<file path="src/rtl/fluxripper_capture_pkg.sv">
// fluxripper_capture_pkg: capture-sequencer state type, defaults and shared helpers.
// Revision 1.0
`default_nettype none

package fluxripper_capture_pkg;

  typedef enum logic [1:0] {
    IDLE    = 2'd0,
    ARM     = 2'd1,
    CAPTURE = 2'd2
  } cap_state_t;

  localparam int REV_W_DEFAULT          = 8;
  localparam int TIMEOUT_CYCLES_DEFAULT = 100_000_000;  // 500 ms at 200 MHz

  function automatic logic [31:0] sat_inc32(input logic [31:0] value);
    return (value == 32'hFFFF_FFFF) ? value : value + 32'd1;
  endfunction

endpackage

`default_nettype wire

</file>
<file path="src/rtl/capture_watchdog.sv">
// capture_watchdog: clearable 32-bit cycle counter with an expiry strobe at TIMEOUT_CYCLES-1.
// Revision 1.0
`default_nettype none

module capture_watchdog
  import fluxripper_capture_pkg::*;
#(
  parameter int TIMEOUT_CYCLES = TIMEOUT_CYCLES_DEFAULT
) (
  input  logic clk,
  input  logic reset,
  input  logic clear,
  input  logic enable,
  output logic expired
);

  localparam logic [31:0] LIMIT = 32'(TIMEOUT_CYCLES - 1);

  logic [31:0] count;

  always_ff @(posedge clk) begin
    if (reset || clear) begin
      count <= 32'd0;
    end else if (enable) begin
      count <= sat_inc32(count);
    end
  end

  assign expired = enable && (count == LIMIT);

endmodule

`default_nettype wire

</file>
<file path="src/rtl/index_capture_sequencer.sv">
// index_capture_sequencer: gates flux capture on index-to-index boundaries of one drive.
// Revision 1.0
`default_nettype none

module index_capture_sequencer
  import fluxripper_capture_pkg::*;
#(
  parameter int TIMEOUT_CYCLES = TIMEOUT_CYCLES_DEFAULT,
  parameter int REV_W          = REV_W_DEFAULT
) (
  input  logic             clk,
  input  logic             reset,
  input  logic [3:0]       index_pulse,
  input  logic [1:0]       drive_sel,
  input  logic             start,
  input  logic             abort,
  input  logic [REV_W-1:0] num_revs,
  output logic             busy,
  output logic             capture_en,
  output logic             rev_marker,
  output logic [REV_W-1:0] rev_count,
  output logic [31:0]      capture_cycles,
  output logic             done,
  output logic             timeout_err,
  output logic             aborted
);

  cap_state_t       state, state_nxt;
  logic [1:0]       sel_q;
  logic [REV_W-1:0] revs_q;
  logic             sel_idx;
  logic             wd_expired;
  logic             accept, arm_hit, rev_hit;
  logic             end_abort, end_complete, end_timeout;
  logic [REV_W:0]   rev_next;

  assign sel_idx    = index_pulse[sel_q];
  assign busy       = (state != IDLE);
  assign capture_en = (state == CAPTURE);
  assign rev_next   = {1'b0, rev_count} + {{REV_W{1'b0}}, 1'b1};

  capture_watchdog #(
    .TIMEOUT_CYCLES(TIMEOUT_CYCLES)
  ) u_watchdog (
    .clk    (clk),
    .reset  (reset),
    .clear  (accept | arm_hit | rev_hit),
    .enable (busy),
    .expired(wd_expired)
  );

  always_ff @(posedge clk) begin
    if (reset) begin
      state <= IDLE;
    end else begin
      state <= state_nxt;
    end
  end

  // Priority in ARM/CAPTURE: abort, then index, then watchdog expiry.
  always_comb begin
    state_nxt    = state;
    accept       = 1'b0;
    arm_hit      = 1'b0;
    rev_hit      = 1'b0;
    end_abort    = 1'b0;
    end_complete = 1'b0;
    end_timeout  = 1'b0;
    case (state)
      IDLE: begin
        if (start) begin
          accept    = 1'b1;
          state_nxt = ARM;
        end
      end
      ARM: begin
        if (abort) begin
          end_abort = 1'b1;
        end else if (sel_idx) begin
          arm_hit   = 1'b1;
          state_nxt = CAPTURE;
        end else if (wd_expired) begin
          end_timeout = 1'b1;
        end
      end
      CAPTURE: begin
        if (abort) begin
          end_abort = 1'b1;
        end else if (sel_idx) begin
          rev_hit = 1'b1;
          if ((revs_q != '0) && (rev_next == {1'b0, revs_q})) begin
            end_complete = 1'b1;
          end
        end else if (wd_expired) begin
          end_timeout = 1'b1;
        end
      end
      default: state_nxt = IDLE;
    endcase
    if (end_abort || end_complete || end_timeout) begin
      state_nxt = IDLE;
    end
  end

  always_ff @(posedge clk) begin
    if (reset) begin
      sel_q          <= 2'd0;
      revs_q         <= '0;
      rev_marker     <= 1'b0;
      rev_count      <= '0;
      capture_cycles <= 32'd0;
      done           <= 1'b0;
      timeout_err    <= 1'b0;
      aborted        <= 1'b0;
    end else begin
      rev_marker <= arm_hit | rev_hit;
      done       <= end_abort | end_complete | end_timeout;
      if (accept) begin
        sel_q          <= drive_sel;
        revs_q         <= num_revs;
        rev_count      <= '0;
        capture_cycles <= 32'd0;
        timeout_err    <= 1'b0;
        aborted        <= 1'b0;
      end else begin
        if (rev_hit && !rev_next[REV_W]) begin
          rev_count <= rev_next[REV_W-1:0];
        end
        if (capture_en) begin
          capture_cycles <= sat_inc32(capture_cycles);
        end
        if (end_abort) begin
          aborted <= 1'b1;
        end
        if (end_timeout) begin
          timeout_err <= 1'b1;
        end
      end
    end
  end

endmodule

`default_nettype wire

</file>
<file path="config.mk">
export PLATFORM = ihp-sg13g2
export DESIGN_NAME = index_capture_sequencer
export DESIGN_NICKNAME = d
export VERILOG_FILES = /design/src/rtl/fluxripper_capture_pkg.sv /design/src/rtl/capture_watchdog.sv /design/src/rtl/index_capture_sequencer.sv
export SDC_FILE = /design/constraint.sdc
export NUM_CORES = 1
export LEC_CHECK = 0
export ABC_CLOCK_PERIOD_IN_PS = 1500
export BUFFER_PORTS_ARGS = -buffer_cell sg13g2_buf_2
export CAP_MARGIN = 10
export CORE_MARGIN = 22
export CORE_UTILIZATION = 50
export DETAILED_ROUTE_END_ITERATION = 8
export PLACE_DENSITY = 0.72
export SLEW_MARGIN = 20
export SYNTH_ARGS = -nofsm -noshare
export SYNTH_HDL_FRONTEND = slang
export SYNTH_SLANG_ARGS = --single-unit
</file>
<file path="constraint.sdc">
create_clock -name clk -period 1.5 [get_ports clk]
set_input_delay 0.15 -clock clk [delete_from_list [all_inputs] [get_ports clk]]
set_output_delay 0.15 -clock clk [all_outputs]
set_load 0.02 [all_outputs]
</file>
==> results.md <==
* Failing checks: fanout limit
* Post-route cell area at between 10000 and 15000 sq um
* Slowest CP cell: nand4_1
* Vias in the first global route at 4095
* Final Hold Viols at 0
* Port Buffers at 63
* Tmin final at about 1400 ps
* Req. time, crit path at 1720 ps
* Clock transition at path regs at about 40 ps
* Hold path depth at 3
* Ant diodes at 0
* Reg2reg start: u_watchdog.count[2]
* Worst vdd ir at about 0.0044 V
* Starting Density at 0.511
* Core area at about 17000 sq um
* Unique masters post-synth at 30
* Max-fanout violation count at 1
* Global-route wire length before repair at 25.0 mm
* Die width at around 180 um
* Synth area leaders: dfrbpq_1, nor2_1, xnor2_1, nand2_1, xor2_1
* Slew HR at 0.876
* Total power at around 4900 uW
* Ports at 64
* CTS buffer count at 17
* Worst Setup Start Kind: flop
* Setup Crit Path Kind: reg -> reg
* Via count at roughly 4000
* WHS Endpoint: aborted
* Status: finished with violations
* Share of layout cells above drive strength 1 at 0.142
* Mapped Cells at between 500 and 600
* Routed wire length at 15.3 mm
* Clock sink count at 88
* Hold path startpoint: abort
* Final Util at 0.633
* CTS tree: built
* CP Capture Type: flop
* Num tapcells at 0
* DIE HEIGHT at approximately 180 um
* Main flop type after synthesis: dfrbpq_1
* Maxcap violations at 0
* Nets at between 700 and 800
* Area after DPL at 9940 sq um
* Cell chain of the critical path: nand4_1 -> buf_2 -> nor4_2 -> nand4_1 -> nor3_1 -> xnor2_1 -> nor2_1
* Yosys warns at 1
* Most frequent cell after synthesis: dfrbpq_1
* Logic pwr share at 0.049
* Die area at 30600 sq um
* Worst-Skew Late Latency at roughly 340 ps
* RSZ-0062 raised after global routing: no
* Critical path's most frequent cell: nand4_1
* Clock Power Share at 0.291
* Final Max Slew Viols at 0
* Overflow after GRT at 0
* Period utilization at 0.923
* Tot GR Track Use at 0.0705
* Leakage power at 0.432 uW
* DRC viols at 0
* Worst path bufs/invs at 1
* Cell row count at 34
* Sw Share at 0.155
* Endpoints failing setup at 0
* Syn_area_per_cell at 16.3 sq um
* Largest net degree at the start of global routing at 17
* Detailed Place HPWL at roughly 12 mm
* Worst Reg-to-Reg Cells at 7
* Setup TNS at 0 ps
* Leading area contributor after synthesis: dfrbpq_1
* Vias/cell at ~5.4
* Register area share after synthesis at 0.502
* NetSw at between 700 and 800 uW
* Initial antenna violation count at 0
* Seq pwr share at 0.660
* Worst Path Arrival at between 1500 and 2000 ps
* Htree depth at 4
* Fmax at between 700 and 800 MHz
* Global placement routability congestion at around 0.51
* Tightest Hold Check Type: in -> reg
* Most frequent cells after synthesis: dfrbpq_1, nor2_1, nand2_1, xnor2_1, nor3_1
* Yosys top cell area share at 0.502
* #FFs+latches synth at 88
* Avg WL per Cell at between 20 and 25 um
* Top Family by Delay on Critical Path: simple AND/OR/NAND/NOR gates
* Setup Skew at ~6 ps
* Post-DRT Antenna Nets at 0
* Worst Path Max Fanout at 7
* Worst-Margin Slew at 311 ps
* PwrDens at about 460 nW/um^2
* Cell Int Power at between 4000 and 5000 uW
* Worst r2r dst: u_watchdog.count[29]
* Area grow syn2layout at 23.8%
* Post-synthesis cell area at 8580 sq um
* Iter 0 DRT Violations at between 200 and 250
* Slowest stage delay, CP at 270 ps
* Drt pass-1 iters at 4
* R2r setup slk at between 100 and 150 ps
* Deepest clock path buffer count at 2
* Root Driver: buf_4
[tightest hold or removal path, delay by kind of cell]
family | cells | cell delay, ps
buf+inv | 1 | 90
compound gates | 1 | 80
simple gates | 1 | 30
[area by class of cell]
type | count | area [sq um]
Clock buffer | 17 | 392
Clock inverter | 8 | 43.5
Fill cell | 857 | 6160
Inverter | 23 | 127
Multi-Input combinational cell | 381 | 3920
Sequential cell | 88 | 4310
Tie cell | 88 | 639
Timing Repair Buffer | 128 | 1190
[power by group through the flow]
stage	combinational, uW	sequential, uW	clock [uW]
final	237	3230	1420
after global routing	267	3230	1550
after CTS	232	3220	1460
after detailed placement	212	3260	0
after global placement	208	3260	0
after floorplan	136	3260	0
[worst max-delay path by stage]
stage	startpoint	endpoint	cells past startpoint	slack [ps]
2_1_floorplan	capture_cycles[2]	capture_cycles[26]	7	90
3_3_place_gp	state[1]	u_watchdog.count[5]	6	100
3_5_place_dp	state[1]	u_watchdog.count[7]	6	50
4_1_cts	state[0]	u_watchdog.count[7]	6	30
5_1_grt	capture_cycles[17]	capture_cycles[16]	7	0.2
6_report	u_watchdog.count[2]	u_watchdog.count[29]	7	120
[timing repair]
action / CTS / global route
pin swaps: 0 / 5
resized for setup: 1 / 8
setup buffers: 0 / 5
hold endpoints to repair: 10 / 0
hold buffers: 11 / 0
setup endpoints to repair: 1 / 33
[through the flow]
stage,hold WS (ps),setup WS (ps),std cells
floorplan,255,88.4,612
finish,45.5,116,733
global route,32.9,0.153,733
global placement,276,95.4,692
CTS,38.2,27.2,728
detailed placement,294,46.9,692
[sequential cells by signal (all words and copies together) (netlist names)]
register / cells
timeout_err: 1
capture_cycles: 32
state: 2
rev_marker: 1
aborted: 1
revs_q: 8
done: 1
sel_q: 2
rev_count: 8
u_watchdog.count: 32
[cell families after synthesis]
| family | after synthesis | share of synthesized area |
|---|---|---|
| flip-flops | 88 | 0.502 |
| other | 1 | 0.000846 |
| AO/OA/AOI/OAI | 44 | 0.0488 |
| XOR/XNOR | 63 | 0.107 |
| AND/OR/NAND/NOR | 271 | 0.290 |
| buffers and inverters | 55 | 0.0425 |
| multiplexers | 3 | 0.00867 |
[metal layers]
metal	vias up	global-route usage	routed length, um
Metal2	1724	0.190	8710
Metal3	72	0.102	6140
Metal5	-	0	0
Metal4	0	0.00104	437
Metal1	2164	-	-
[cell usage in the layout, fill, tap and decap left out, types with 8 or more instances in the layout]
cell type      count
dfrbpq_1          88
tiehi             88
nor2_1            83
buf_2             72
nand2_1           45
xnor2_1           42
buf_1             42
nor3_1            31
inv_1             30
a21oi_1           27
nand3_1           21
xor2_1            21
nand4_1           19
buf_8             17
o21ai_1           13
dlygate4sd3_1     11
nor4_1            10
or3_1              9
nor2b_1            8
(Power assumes the default switching activity.)
